--- src/rtl/updn_pkg.sv ---
// rtl/updn_pkg.sv - shared constants and helpers for the updn_counter family
package updn_pkg;

  localparam logic DIR_UP = 1'b1;
  localparam logic DIR_DN = 1'b0;

  // MODULUS is carried as longint so that MODULUS = 2^32 with WIDTH = 32 stays representable.
  function automatic logic [31:0] term_val(input int width, input longint modulus);
    longint mask;
    mask = (longint'(1) << width) - longint'(1);
    return 32'((modulus - longint'(1)) & mask);
  endfunction

  function automatic logic [31:0] clamp_load(input logic [31:0] d, input longint modulus);
    if (longint'({32'b0, d}) < modulus)
      return d;
    else
      return 32'(modulus - longint'(1));
  endfunction

endpackage

--- src/rtl/updn_counter.sv ---
// rtl/updn_counter.sv - cascadable modulo up/down counter with load, carry/borrow and wrap pulse
// Optional UPDN_SATURATE_EN: hold at the terminal value instead of wrapping.
module updn_counter
  import updn_pkg::*;
#(
  parameter int     WIDTH   = 4,
  parameter longint MODULUS = 16
) (
  input  logic             clk,
  input  logic             nclr,
  input  logic             nload,
  input  logic [WIDTH-1:0] d,
  input  logic             up,
  input  logic             down,
  input  logic             cin,
  output logic [WIDTH-1:0] out,
  output logic             co,
  output logic             bo,
  output logic             wrap,
  output logic             dir
);

  localparam logic [WIDTH-1:0] TERM = WIDTH'(term_val(WIDTH, MODULUS));

  logic             at_term;
  logic             at_zero;
  logic             take;
  logic [WIDTH-1:0] load_val;

  assign at_term  = (out == TERM);
  assign at_zero  = (out == '0);
  assign take     = cin & (up ^ down);
  assign load_val = WIDTH'(clamp_load(32'(d), MODULUS));

  assign co = at_term & up & ~down & cin;
  assign bo = at_zero & down & ~up & cin;

  always_ff @(posedge clk) begin
    if (!nclr) begin
      out  <= '0;
      wrap <= 1'b0;
      dir  <= DIR_UP;
    end else if (!nload) begin
      out  <= load_val;
      wrap <= 1'b0;
    end else if (take) begin
      // co/bo already qualify the terminal edge with direction and cin
      wrap <= co | bo;
      if (up) begin
        dir <= DIR_UP;
`ifdef UPDN_SATURATE_EN
        if (!at_term) out <= out + WIDTH'(1);
`else
        out <= at_term ? '0 : out + WIDTH'(1);
`endif
      end else begin
        dir <= DIR_DN;
`ifdef UPDN_SATURATE_EN
        if (!at_zero) out <= out - WIDTH'(1);
`else
        out <= at_zero ? TERM : out - WIDTH'(1);
`endif
      end
    end else begin
      wrap <= 1'b0;
    end
  end

endmodule

--- config.mk ---
export PLATFORM = ihp-sg13g2
export DESIGN_NAME = updn_counter
export DESIGN_NICKNAME = d
export VERILOG_FILES = /design/src/rtl/updn_pkg.sv /design/src/rtl/updn_counter.sv
export SDC_FILE = /design/constraint.sdc
export NUM_CORES = 1
export LEC_CHECK = 0
export BUFFER_PORTS_ARGS = -buffer_cell sg13g2_buf_2
export CAP_MARGIN = 20
export CORE_AREA = 30 30 93 96
export CTS_CLUSTER_SIZE = 6
export DETAILED_ROUTE_END_ITERATION = 10
export DIE_AREA = 0 0 123 126
export HOLD_SLACK_MARGIN = 0.1
export SLEW_MARGIN = 0
export SYNTH_ARGS = -nofsm -noshare
export SYNTH_HDL_FRONTEND = slang
export SYNTH_SLANG_ARGS = --single-unit
--- constraint.sdc ---
create_clock -name clk -period 1.4 [get_ports clk]
set_input_delay 0.07 -clock clk [delete_from_list [all_inputs] [get_ports clk]]
set_output_delay 0.07 -clock clk [all_outputs]
set_load 0.01 [all_outputs]
## After elaboration in Yosys (flattened, before gate mapping)

Cells that the tools add are included.

| storage, ports and cells | value |
|---|---|
| output and inout port bits | 8 |
| flip-flop bits (word level) | 6 |
| input bits | 10 |

| operators by class | value |
|---|---|
| reductions and logical operators | 3 |
| equal/unequal tests | 2 |
| add/sub/neg operators | 2 |
| muxes and demuxes | 6 |
| bitwise logic cells | 11 |

Operators by type and width:

| cell | number |
|---|---|
| $mux 4 | 5 |
| $and 1x1->1 | 7 |
| $add 4x1->4 const B | 1 |
| $eq 4x4->1 const B | 1 |
| $logic_not 4->1 | 1 |
| $sub 4x1->4 const B | 1 |
| $reduce_and 3->1 | 1 |
| $ne 2x1->1 const B | 1 |
| $not 1->1 | 2 |
| $reduce_and 2->1 | 1 |
| $mux 1 | 1 |
| $or 1x1->1 | 1 |
| $xor 1x1->1 | 1 |

## Depth between registers and ports, before layout

Gate-level depths: netlist of the first run.

| logic depth | value |
|---|---|
| word-level depth | 5 |
| mapped depth | 5 |

## Worst setup path before layout of the first run

Ideal clock, no wire load.

| timing path | value |
|---|---|
| kind | register to register |
| start | register out[0] |
| end | register out[3] |
| path slack | 484 ps |
| path buffers | 0 |
| stages on the path, launching flop included | 5 |
| library setup time | 129 ps |
| arrival | 787 ps |
| cells stage by stage | dfrbpq_1 > nand4_1 > a221oi_1 > xnor2_1 > a21oi_1 |

| between the ends | value |
|---|---|
| word-level cells in the longest chain between the ends | 5 |

Ends and longest elaborated chain:

| element | RTL line | source |
|---|---|---|
| from (decl) | updn_counter.sv:16 | `output logic [WIDTH-1:0] out,` |
| from (signal assigned) | updn_counter.sv:44 | `out <= load_val;` |
| from (signal assigned) | updn_counter.sv:54 | `out <= at_term ? '0 : out + WIDTH'(1);` |
| from (signal assigned) | updn_counter.sv:61 | `out <= at_zero ? TERM : out - WIDTH'(1);` |
| $sub 4x1->4, or another cell as far along | updn_counter.sv:61 |  |
| $mux 4, on equally long branches | updn_counter.sv:61, updn_counter.sv:54 |  |
| $mux 4 * | updn_counter.sv:49 | `if (up) begin` |
| $mux 4 * | updn_counter.sv:46 | `end else if (take) begin` |
| $mux 4 * | updn_counter.sv:43 | `end else if (!nload) begin` |

Mark *: on every way between the ends. The rest lies on a longest branch, timed or not. The select of a mux whose other input is x is not followed.
A chain may end at the register's enable or synchronous reset.

## Worst setup path after layout of the first run

Ends and elaborated chain as after synthesis.

==> key figures, run 1 <==
STA
  • Final setup fails: 0
  • Pins over their fanout limit: 0
  • Tcrit/Tclk final: 70.4%
  • Setup_tns: 0 ns
  • Slew margin rel.: 92.2%
  • Measured slew at the worst slew-check pin: approximately 0.20 ns
  • Maximum clock rate: 1.02 GHz
  • Crit path time final: between 0.9 and 1 ns
  • Final hold violation count: 0
  • RSZ-0062 raised after global routing: no
  • Slew Limit Fails: 0
  • Clk_skew: 0.00130 ns

Synth
  • Syn_area_per_cell: 16.7 um^2
  • Synth top area share: 39.0%
  • Seq/Total Area, Yosys: 39.0%
  • Largest cells by area after synthesis: dfrbpq_1, a21oi_1, buf_16
  • Yosys warns: 1
  • Synth unique cells: 20
  • Cell taking the most area after synthesis: dfrbpq_1
  • Flops & latches, synth: 6
  • Syn Inst Count: 45
  • Mapped Area: 753 um^2

Route
  • Via count: about 380
  • Drt first pass iters: 3
  • Final WL: 1770 um
  • Vias per Instance: 5.31
  • WL per Instance: between 20 and 25 um
  • Routed Antenna Nets: 0
  • Number of remaining DRC errors: 0
  • Drt initial violations: 10

Placed design
  • RePlAce Congestion: 0.519
  • Post-DP HPWL: 1510 um
  • Cell Count Post-Placement: 67
  • DP Area: 905 um^2
  • Port Buffers: 17

Global routing
  • Gr ovfl total: 0
  • First-pass GRT wire length: 2550 um
  • Vias in the first global route: a little under 400
  • GRT Total Usage: 1.68%
  • Initial antenna violation count: 0
  • Largest net degree at the start of global routing: 9

Final layout
  • # diodes: 0
  • Post-route cell area: 949 um^2
  • Layout area overhead: 26.0%
  • Share of post-route cells with drive strength above 1: 31.0%
  • Non-Filler Instances: 71
  • Final nets: 83

Worst setup path
  • Slowest stage delay, CP: 0.26 ns
  • Startpoint Class: flip-flop
  • Crit path DAT: ~1.0 ns
  • CP Depth: 4
  • Crit-path cells: nand4_1, a221oi_1, xnor2_1, a21oi_1
  • Worst Path Buf+Inv: 0
  • Worst path top cell family by delay: compound AO/OA/AOI/OAI gates
  • Crit path max-delay cell type: dfrbpq_1
  • Setup crit end kind: flip-flop
  • Reg-to-reg endpoint: out[3]
  • Cells on worst reg2reg path: 4
  • R2R Setup Slk: 0.41 ns
  • CP max FO: 8
  • Worst Path Required: 1.43 ns
  • CP Class: flip-flop to flip-flop
  • Crit path launch: out[0]
  • Critical path endpoint: out[3]
  • R2R Path Start: out[0]

Pwr
  • P_sw: 0.0772 mW
  • Pwr Density: slightly above 400 nW/um^2
  • Combinational power share: 16.1%
  • Flop pwr share: 63.4%
  • Clock power frac: between 20% and 30%
  • Sw Ratio: approximately a fifth
  • Static Leak: around 190 nW
  • Int Pwr: 0.314 mW
  • Worst VDD drop: roughly 0.00096 V

Run status
  • Outcome: finished, final reports clean

Clock tree
  • Worst-path clk slew: 0.04 ns
  • Cts hold-fix bufs: 1
  • Worst-skew pair later-pin latency: 0.15 ns
  • H-tree levels: 1
  • Clock Sinks: 6
  • Setup Buffers After CTS: 0
  • CTS buffer count: 3
  • Root buffer cell: buf_2
  • Max Root-Sink Buffers: 2
  • Cts repair resizes: 0
  • CTS tree: done

Run
  • Max-cap violation count: 0

Floorplan
  • Tapcell count: 0
  • Die Span Y: 126 um
  • Io pins: 18
  • # rows: 17
  • Initial core utilization: 18.8%
  • Die X-Extent: ~120 um
  • Core Region: 4010 um^2
  • Die area: 15500 um^2

Hold path
  • Hold path start: nclr
  • HP Class: input port to flip-flop
## final cells by class
cell class              instances  area [um^2]
inverters                       2         10.9
tie cells                       6         43.5
flip-flops and latches          6          294
repair buffers                 20          185
clock buffers                   3         27.2
multi-input cells              34          388
fillers                       300         3060
## flip-flops by register name, summed over array words and instances (netlist names)
signal,count
wrap,1
dir,1
out,4
## cells in the mapped netlist
master	number
or4_1	1
inv_1	2
a21oi_1	5
mux2_2	1
nand2_1	1
buf_16	1
nand3_1	4
xor2_1	3
and4_1	1
nand2b_1	3
a221oi_1	2
o21ai_1	4
dfrbpq_1	6
tiehi	1
nand4_1	2
buf_1	1
xnor2_1	3
or3_2	1
nor4_1	2
or3_1	1
## cell usage in the layout, fill, tap and decap left out, drive strengths merged
cell type | synthesis | layout
nand3 | 4 | 4
mux2 | 1 | 1
xor2 | 3 | 3
dlygate4sd3 | 0 | 1
a21oi | 5 | 5
inv | 2 | 2
buf | 2 | 22
or4 | 1 | 1
nor4 | 2 | 2
o21ai | 4 | 4
xnor2 | 3 | 3
tiehi | 1 | 6
and4 | 1 | 1
nand2b | 3 | 3
a221oi | 2 | 2
or3 | 2 | 2
nand2 | 1 | 1
nand4 | 2 | 2
dfrbpq | 6 | 6
## cells by family (layout without fill, tap and decap cells)
group | count (synthesis) | count (layout) | share of synthesized area, %
AND/OR/NAND/NOR | 16 | 16 | 22.7
AO/OA/AOI/OAI | 11 | 11 | 14.7
XOR/XNOR | 6 | 6 | 11.6
flip-flops | 6 | 6 | 39.0
buffers and inverters | 4 | 25 | 8.43
other | 1 | 6 | 0.964
multiplexers | 1 | 1 | 2.65
## worst min-delay path by stage
stage | end | slack (ns) | cells past startpoint
after floorplan | dir | 0.14 | 1
after global placement | out[3] | 0.23 | 2
after detailed placement | out[3] | 0.23 | 2
after CTS | dir | 0.11 | 2
after global routing | dir | 0.11 | 2
final | dir | 0.11 | 2
## power by group through the flow
stage | combinational [mW] | sequential, mW | clock (mW)
2_1_floorplan | 0.0390 | 0.252 | 0
3_3_place_gp | 0.0624 | 0.250 | 0
3_5_place_dp | 0.0621 | 0.251 | 0
4_1_cts | 0.0642 | 0.248 | 0.0849
5_1_grt | 0.0700 | 0.249 | 0.0949
6_report | 0.0629 | 0.248 | 0.0804
## metrics by stage
stage	setup slack, ns	hold WS (ns)	utilization [%]	power, mW
floorplan	0.484	0.143	-	0.291
global placement	0.415	0.233	22.6	0.313
detailed placement	0.409	0.233	22.6	0.313
CTS	0.405	0.107	23.7	0.398
global route	0.303	0.108	23.7	0.414
finish	0.415	0.111	23.7	0.392
## worst reg2reg max path, delay by kind of cell, from the launching register on
family           cells  stage delay [ns]
AO/OA/AOI/OAI        2             0.27
flip-flops           1             0.26
AND/OR/NAND/NOR      1             0.22
XOR/XNOR             1             0.12
## layer usage
layer	global-route usage [%]	wire, um	up-vias	share of wire, %
Metal4	0	8	0	0.45
Metal3	2.99	939	2	53
Metal1	-	-	220	-
Metal5	0	0	-	0
Metal2	3.82	820	155	46
(Power assumes the default switching activity.)
==> run 2, diff against run 1 <==
Clock period 1.4 ns to 0.84 ns, I/O delays scaled along.
==> run 2 against run 1 <==
  * The flow now finishes with violations (negative setup slack)
  * Clock skew increased by 0.0051 ns
  * Worst hold slack improved by 0.0093 ns
  * Power increased by 87%
  * Combinational power increased to 2.6 times the previous value
  * Critical endpoint is now bo
  * Largest cell class unchanged
  * Sequential cell count unchanged
  * Via count increased by 30%
  * Largest power group unchanged
==> key figures, run 2 (synthesis gave the netlist of run 1 again) <==
Worst setup path
  • CP max FO: 4 (-4)
  • R2R Setup Slk: -0.04 ns (-0.45 ns)
  • Crit path DAT: 0.85 ns (-0.16 ns)
  • Worst Path Required: 0.80 ns (-0.63 ns)
  • R2R Path Start: out[2]
  • Reg-to-reg endpoint: out[3]
  • Crit path launch: out[2]
  • Critical path endpoint: bo
  • CP Class: flip-flop to output pin
  • Setup crit end kind: output pin
  • Cells on worst reg2reg path: 4 (unchanged)
  • Startpoint Class: flip-flop

Clock tree
  • Root buffer cell: buf_2
  • H-tree levels: 1 (unchanged)
  • Worst-skew pair later-pin latency: 0.15 ns (about the same)
  • CTS tree: done
  • Max Root-Sink Buffers: 2 (unchanged)
  • CTS buffer count: 3 (unchanged)
  • Worst-path clk slew: 0.05 ns (about the same)
  • Clock Sinks: 6 (unchanged)

Route
  • WL per Instance: 22.6 um (-9.2%)
  • Final WL: 2040 um (+15%)
  • Drt initial violations: 46 (+36)
  • Vias per Instance: 5.44 (+2.5%)
  • Drt first pass iters: 4 (+1)
  • Number of remaining DRC errors: 0 (unchanged)
  • Via count: 490 (+30%)
  • WL Metal2: 948 um (+16%)
  • Routed wl Metal3: 1020 um (+8.1%)
  • Routed Antenna Nets: 0 (unchanged)
  • Metal4 wire length: 73 um (+810%)

STA
  • Worst Hold Slack: 0.120 ns (+0.00931 ns)
  • RSZ-0062 raised after global routing: yes
  • Setup_tns: -0.187 ns (-0.187 ns)
  • Clk_skew: 0.00640 ns (+0.00510 ns)
  • Crit path time final: about 0.89 ns
  • Slew margin rel.: 93.3% (+1.1 points)
  • Final setup fails: 5 (+5)
  • Maximum clock rate: 1.13 GHz
  • Tcrit/Tclk final: 106%
  • Worst setup margin: -0.0485 ns (-0.463 ns)
  • Measured slew at the worst slew-check pin: 0.168 ns (-0.0277 ns)
  • Pins over their fanout limit: 0 (unchanged)
  • Final hold violation count: 0 (unchanged)
  • Slew Limit Fails: 0 (unchanged)

Floorplan
  • Io pins: 18 (unchanged)
  • Die Span Y: 126 um (unchanged)
  • Core Region: 4010 um^2 (unchanged)
  • # rows: 17 (unchanged)
  • Die X-Extent: 123 um (unchanged)
  • Tapcell count: 0 (unchanged)
  • Initial core utilization: 18.8% (unchanged)
  • Die area: 15500 um^2 (unchanged)

Final layout
  • Final core utilization: 30.2% (+6.5 points)
  • Commonest non-fill, non-tap cells in the layout: buf_2, buf_1, dlygate4sd3_1
  • Layout area overhead: 60.7%
  • Final nets: 101 (+22%)
  • Share of post-route cells with drive strength above 1: 35.6% (+4.6 points)
  • # diodes: 0 (unchanged)
  • Fill count: 286 (-4.7%)
  • Post-route cell area: 1210 um^2 (+28%)
  • Commonest non-fill, non-tap cell in the layout: buf_2
  • Top reg by flops: out
  • Largest register FFs: 4 (unchanged)
  • Top Registers: out x4, dir x1, wrap x1

Placed design
  • Port Buffers: 17 (unchanged)
  • DP Area: 962 um^2 (+6.2%)
  • RePlAce Congestion: 0.520 (+0.13%)
  • Post-DP HPWL: 1630 um (+8.3%)

Run status
  • Outcome: finished, violations left
  • Failing checks: negative setup slack

Global routing
  • GRT Total Usage: 1.93% (+0.25 points)
  • First-pass GRT wire length: 3220 um (+26%)
  • Largest net degree at the start of global routing: 9 (unchanged)
  • Vias in the first global route: 516 (+31%)
  • Initial antenna violation count: 0 (unchanged)
  • Gr ovfl total: 0 (unchanged)

Pwr
  • Worst VDD drop: 0.00562 V (+480%)
  • Pwr Density: 606 nW/um^2 (+47%)
  • Static Leak: 179 nW (-6.3%)

Run
  • Max-cap violation count: 0 (unchanged)

Hold path
  • HP Class: input port to flip-flop
run 2: changes by cell type in the layout (fill, tap and decap cells not counted), moves of 2 or more:
| cell | before | now |
|---|---|---|
| buf_1 | 2 | 11 |
| dlygate4sd3_1 | 1 | 7 |
| dfrbpq_1 | 6 | 3 |
| dfrbpq_2 | 0 | 3 |
| buf_2 | 20 | 22 |
| buf_8 | 0 | 2 |
| nor4_1 | 2 | 0 |
| nor4_2 | 0 | 2 |
run 2: per-stage QoR:
step	worst slack, ns	cells	power (mW)
after floorplan	-0.0369	50	0.488
after global placement	-0.0260	74	0.533
after detailed placement	-0.0389	74	0.536
after CTS	-0.0419	86	0.717
after global routing	-0.125	90	0.765
final	-0.0485	90	0.733
run 2: power breakdown:
group,switching [mW],total (mW),internal [mW]
combinational,0.0687,0.163,0.0944
clock,0.0714,0.155,0.0835
sequential,0.0119,0.415,0.403
run 2: timing repair:
| action | 4_1_cts | 5_1_grt |
|---|---|---|
| resized for setup | 3 | 5 |
| endpoints found under the setup margin | 5 | 6 |
| setup buffers | 1 | 4 |
| hold buffers | 7 | 0 |
| pin swaps | 7 | 6 |
| hold endpoints to repair | 6 | 0 |
run 2: area by class of cell:
| class | instances | area [um^2] | share of cell area [%] |
|---|---|---|---|
| Clock buffer | 4 | 34.5 | 2.85 |
| Inverter | 2 | 10.9 | 0.900 |
| Multi-Input combinational cell | 34 | 415 | 34.3 |
| Sequential cell | 6 | 299 | 24.7 |
| Tie cell | 6 | 43.5 | 3.60 |
| Timing Repair Buffer | 38 | 406 | 33.6 |
run 2: worst min path at each step:
stage	startpoint	endpoint	slack (ns)	depth (start not counted)
CTS	down	wrap	0.12	3
global route	down	wrap	0.13	3
global placement	nload	out[3]	0.22	2
finish	down	wrap	0.12	3
detailed placement	nload	out[3]	0.21	2
floorplan	nclr	dir	0.12	1
run 2: critical path: stages (launching register included):
cell	delay, ns
dfrbpq_2	0.20
buf_8	0.08
nor4_2	0.15
and4_1	0.18
buf_2	0.09
run 2: metal layers:
metal   part of all wire [%]  global-route usage (%)
Metal5                     0                       0
Metal4                   3.6                       0
Metal3                    50                    3.31
Metal2                    47                    4.57
==> run 3, diff against run 2 <==
Settings changed: CTS_BUF_LIST set to sg13g2_buf_4.
==> run 3 against run 2 <==
  * The run still ends with negative setup slack unresolved
  * Clock power grew 33%
  * Die area is the same
  * Critical path depth is the same
  * Worst hold slack gained 0.0020 ns
  * Non-clock buffer count shrank 2
  * Count of clock-buffer cells in the layout shrank 1
  * Combinational power shrank 5%
  * Via count shrank 8.2%
  * Wire length shrank 1.8%
  * Critical path type unchanged
  * Largest cell class unchanged
==> key figures, run 3 (synthesis gave the netlist of run 1 again) <==
Worst setup path
  • Slowest stage delay, CP: 0.20 ns (about the same)
  • Crit path max-delay cell type: dfrbpq_2
  • Setup crit end kind: output pin
  • Crit path DAT: 0.86 ns (about the same)
  • Startpoint Class: flip-flop
  • CP max FO: 5 (+1)
  • Worst Path Required: 0.80 ns (about the same)
  • CP Class: flip-flop to output pin
  • Crit-path cells: buf_1, nor4_2, and4_1, buf_2

STA
  • RSZ-0062 raised after global routing: yes
  • Pins over their fanout limit: 0 (unchanged)
  • Crit path time final: 0.899 ns (+0.0108 ns)
  • Tcrit/Tclk final: 107% (+1.3 points)
  • Setup_tns: -0.190 ns (-0.00305 ns)
  • Final setup fails: 5 (unchanged)
  • Worst setup margin: -0.0594 ns (-0.0108 ns)
  • Slew Limit Fails: 0 (unchanged)
  • Measured slew at the worst slew-check pin: 0.172 ns (+0.00426 ns)
  • Final hold violation count: 0 (unchanged)
  • Clk_skew: 0.00307 ns (-0.00333 ns)
  • Slew margin rel.: 93.1% (-0.17 points)
  • Maximum clock rate: 1.11 GHz (-1.2%)

Final layout
  • Top Registers: out x4, dir x1, wrap x1
  • Final nets: 99 (-2.0%)
  • Non-Filler Instances: 88 (-2.2%)
  • # diodes: 0 (unchanged)
  • Share of post-route cells with drive strength above 1: 35.2% (-0.33 points)
  • Commonest non-fill, non-tap cells in the layout: buf_2, buf_1, dlygate4sd3_1
  • Layout area overhead: 58.6%
  • Commonest non-fill, non-tap cell in the layout: buf_2
  • Top reg by flops: out
  • Largest register FFs: 4 (unchanged)

Run status
  • Outcome: finished, violations left
  • Failing checks: negative setup slack

Pwr
  • Pwr Density: 649 nW/um^2 (+7.2%)
  • Clock power frac: 26.6% (+5.4 points)
  • Static Leak: 180 nW (+0.64%)
  • Worst VDD drop: 0.00355 V (-37%)
  • Flop pwr share: 53.4% (-3.2 points)
  • Combinational power share: 20.0% (-2.2 points)
  • Total power: 0.775 mW (+5.8%)
  • Sw Ratio: 19.4% (-1.3 points)
  • P_sw: 0.151 mW (-0.84%)
  • Int Pwr: 0.624 mW (+7.5%)

Floorplan
  • Tapcell count: 0 (unchanged)
  • Die area: 15500 um^2 (unchanged)
  • Die X-Extent: 123 um (unchanged)
  • Die Span Y: 126 um (unchanged)
  • Initial core utilization: 18.8% (unchanged)
  • Io pins: 18 (unchanged)
  • # rows: 17 (unchanged)
  • Core Region: 4010 um^2 (unchanged)

Route
  • Number of remaining DRC errors: 0 (unchanged)
  • Final WL: 2000 um (-1.8%)
  • WL per Instance: 22.7 um (+0.47%)
  • Routed wl Metal3: 983 um (-3.2%)
  • Vias per Instance: 5.11 (-6.1%)
  • Drt first pass iters: 2 (-2)
  • Metal4 wire length: 31 um (-58%)
  • Drt initial violations: 74 (+61%)
  • Routed Antenna Nets: 0 (unchanged)
  • Via count: 450 (-8.2%)
  • WL Metal2: 986 um (+4.0%)

Global routing
  • First-pass GRT wire length: 3200 um (-0.44%)
  • GRT Total Usage: 1.96% (+0.026 points)
  • Gr ovfl total: 0 (unchanged)
  • Largest net degree at the start of global routing: 9 (unchanged)
  • Initial antenna violation count: 0 (unchanged)
  • Vias in the first global route: 515 (-0.19%)

Clock tree
  • Worst-skew pair later-pin latency: 0.16 ns (about the same)
  • Root buffer cell: buf_4
  • Clock Sinks: 6 (unchanged)
  • H-tree levels: 1 (unchanged)
  • Worst-path clk slew: 0.03 ns (-0.02 ns)
  • Max Root-Sink Buffers: 2 (unchanged)
  • CTS buffer count: 3 (unchanged)
  • CTS tree: done

Hold path
  • HP Class: input port to flip-flop

Placed design
  • Port Buffers: 17 (unchanged)
  • Pre-CTS WS: -0.0389 ns (unchanged)
  • Post-DP HPWL: 1630 um (unchanged)
  • Cell Count Post-Placement: 74 (unchanged)
  • RePlAce Congestion: 0.520 (unchanged)

Run
  • Max-cap violation count: 0 (unchanged)
-- run 3: changes by cell type in the layout (fill, tap and decap cells not counted) --
| cell | delta |
|---|---|
| inv_1 | +1 |
| buf_8 | -1 |
| buf_4 | +3 |
| buf_1 | -2 |
| buf_2 | -3 |
-- run 3: power groups by stage --
stage                     Clock, mW  Sequential, mW  Combinational (mW)
after floorplan                   0           0.423              0.0650
after global placement            0           0.417               0.116
after detailed placement          0           0.418               0.119
after CTS                     0.214           0.415               0.142
after global routing          0.235           0.416               0.171
final                         0.206           0.414               0.155
-- run 3: metal layers --
layer   up-vias  global-route usage [%]  share of wire [%]
Metal1      250                       -                  -
Metal2      195                    4.63                 49
Metal3        5                    3.35                 49
Metal4        0                       0                1.5
Metal5        -                       0                  0
-- run 3: through the flow --
stage | utilization, % | cell area, um^2 | hold WS (ns)
floorplan | - | 795 | 0.115
global placement | 24.0 | 962 | 0.215
detailed placement | 24.0 | 962 | 0.214
CTS | 28.6 | 1150 | 0.109
global route | 29.8 | 1190 | 0.132
finish | 29.8 | 1190 | 0.122
-- run 3: final cells by class --
type                            instances  area, um^2
Fill cell                             286        2820
Clock buffer                            3        43.5
Sequential cell                         6         299
Clock inverter                          1        5.44
Multi-Input combinational cell         34         415
Tie cell                                6        43.5
Inverter                                2        10.9
Timing Repair Buffer                   36         376
-- run 3: worst max-delay path: cells and delay by family, from the launching register on --
kind	cells	cell delay (ns)
and+or+nand+nor	2	0.33
buffers and inverters	2	0.18
DFF	1	0.20
-- run 3: path summary, 6_finish.rpt --
path | slack (ns) | to | from | depth (start not counted)
min | 0.12 | wrap | down | 3
min reg2reg | 0.36 | out[3] | out[3] | 2
max reg2reg | -0.05 | out[3] | out[1] | 4
max | -0.06 | bo | out[0] | 4
-- run 3: timing repair --
item                                    4_1_cts  5_1_grt
setup buffers                                 0        3
endpoints found under the setup margin        5        6
hold buffers                                  7        0
pin swaps                                     4        3
hold endpoints to repair                      6        0
resized for setup                             3        4
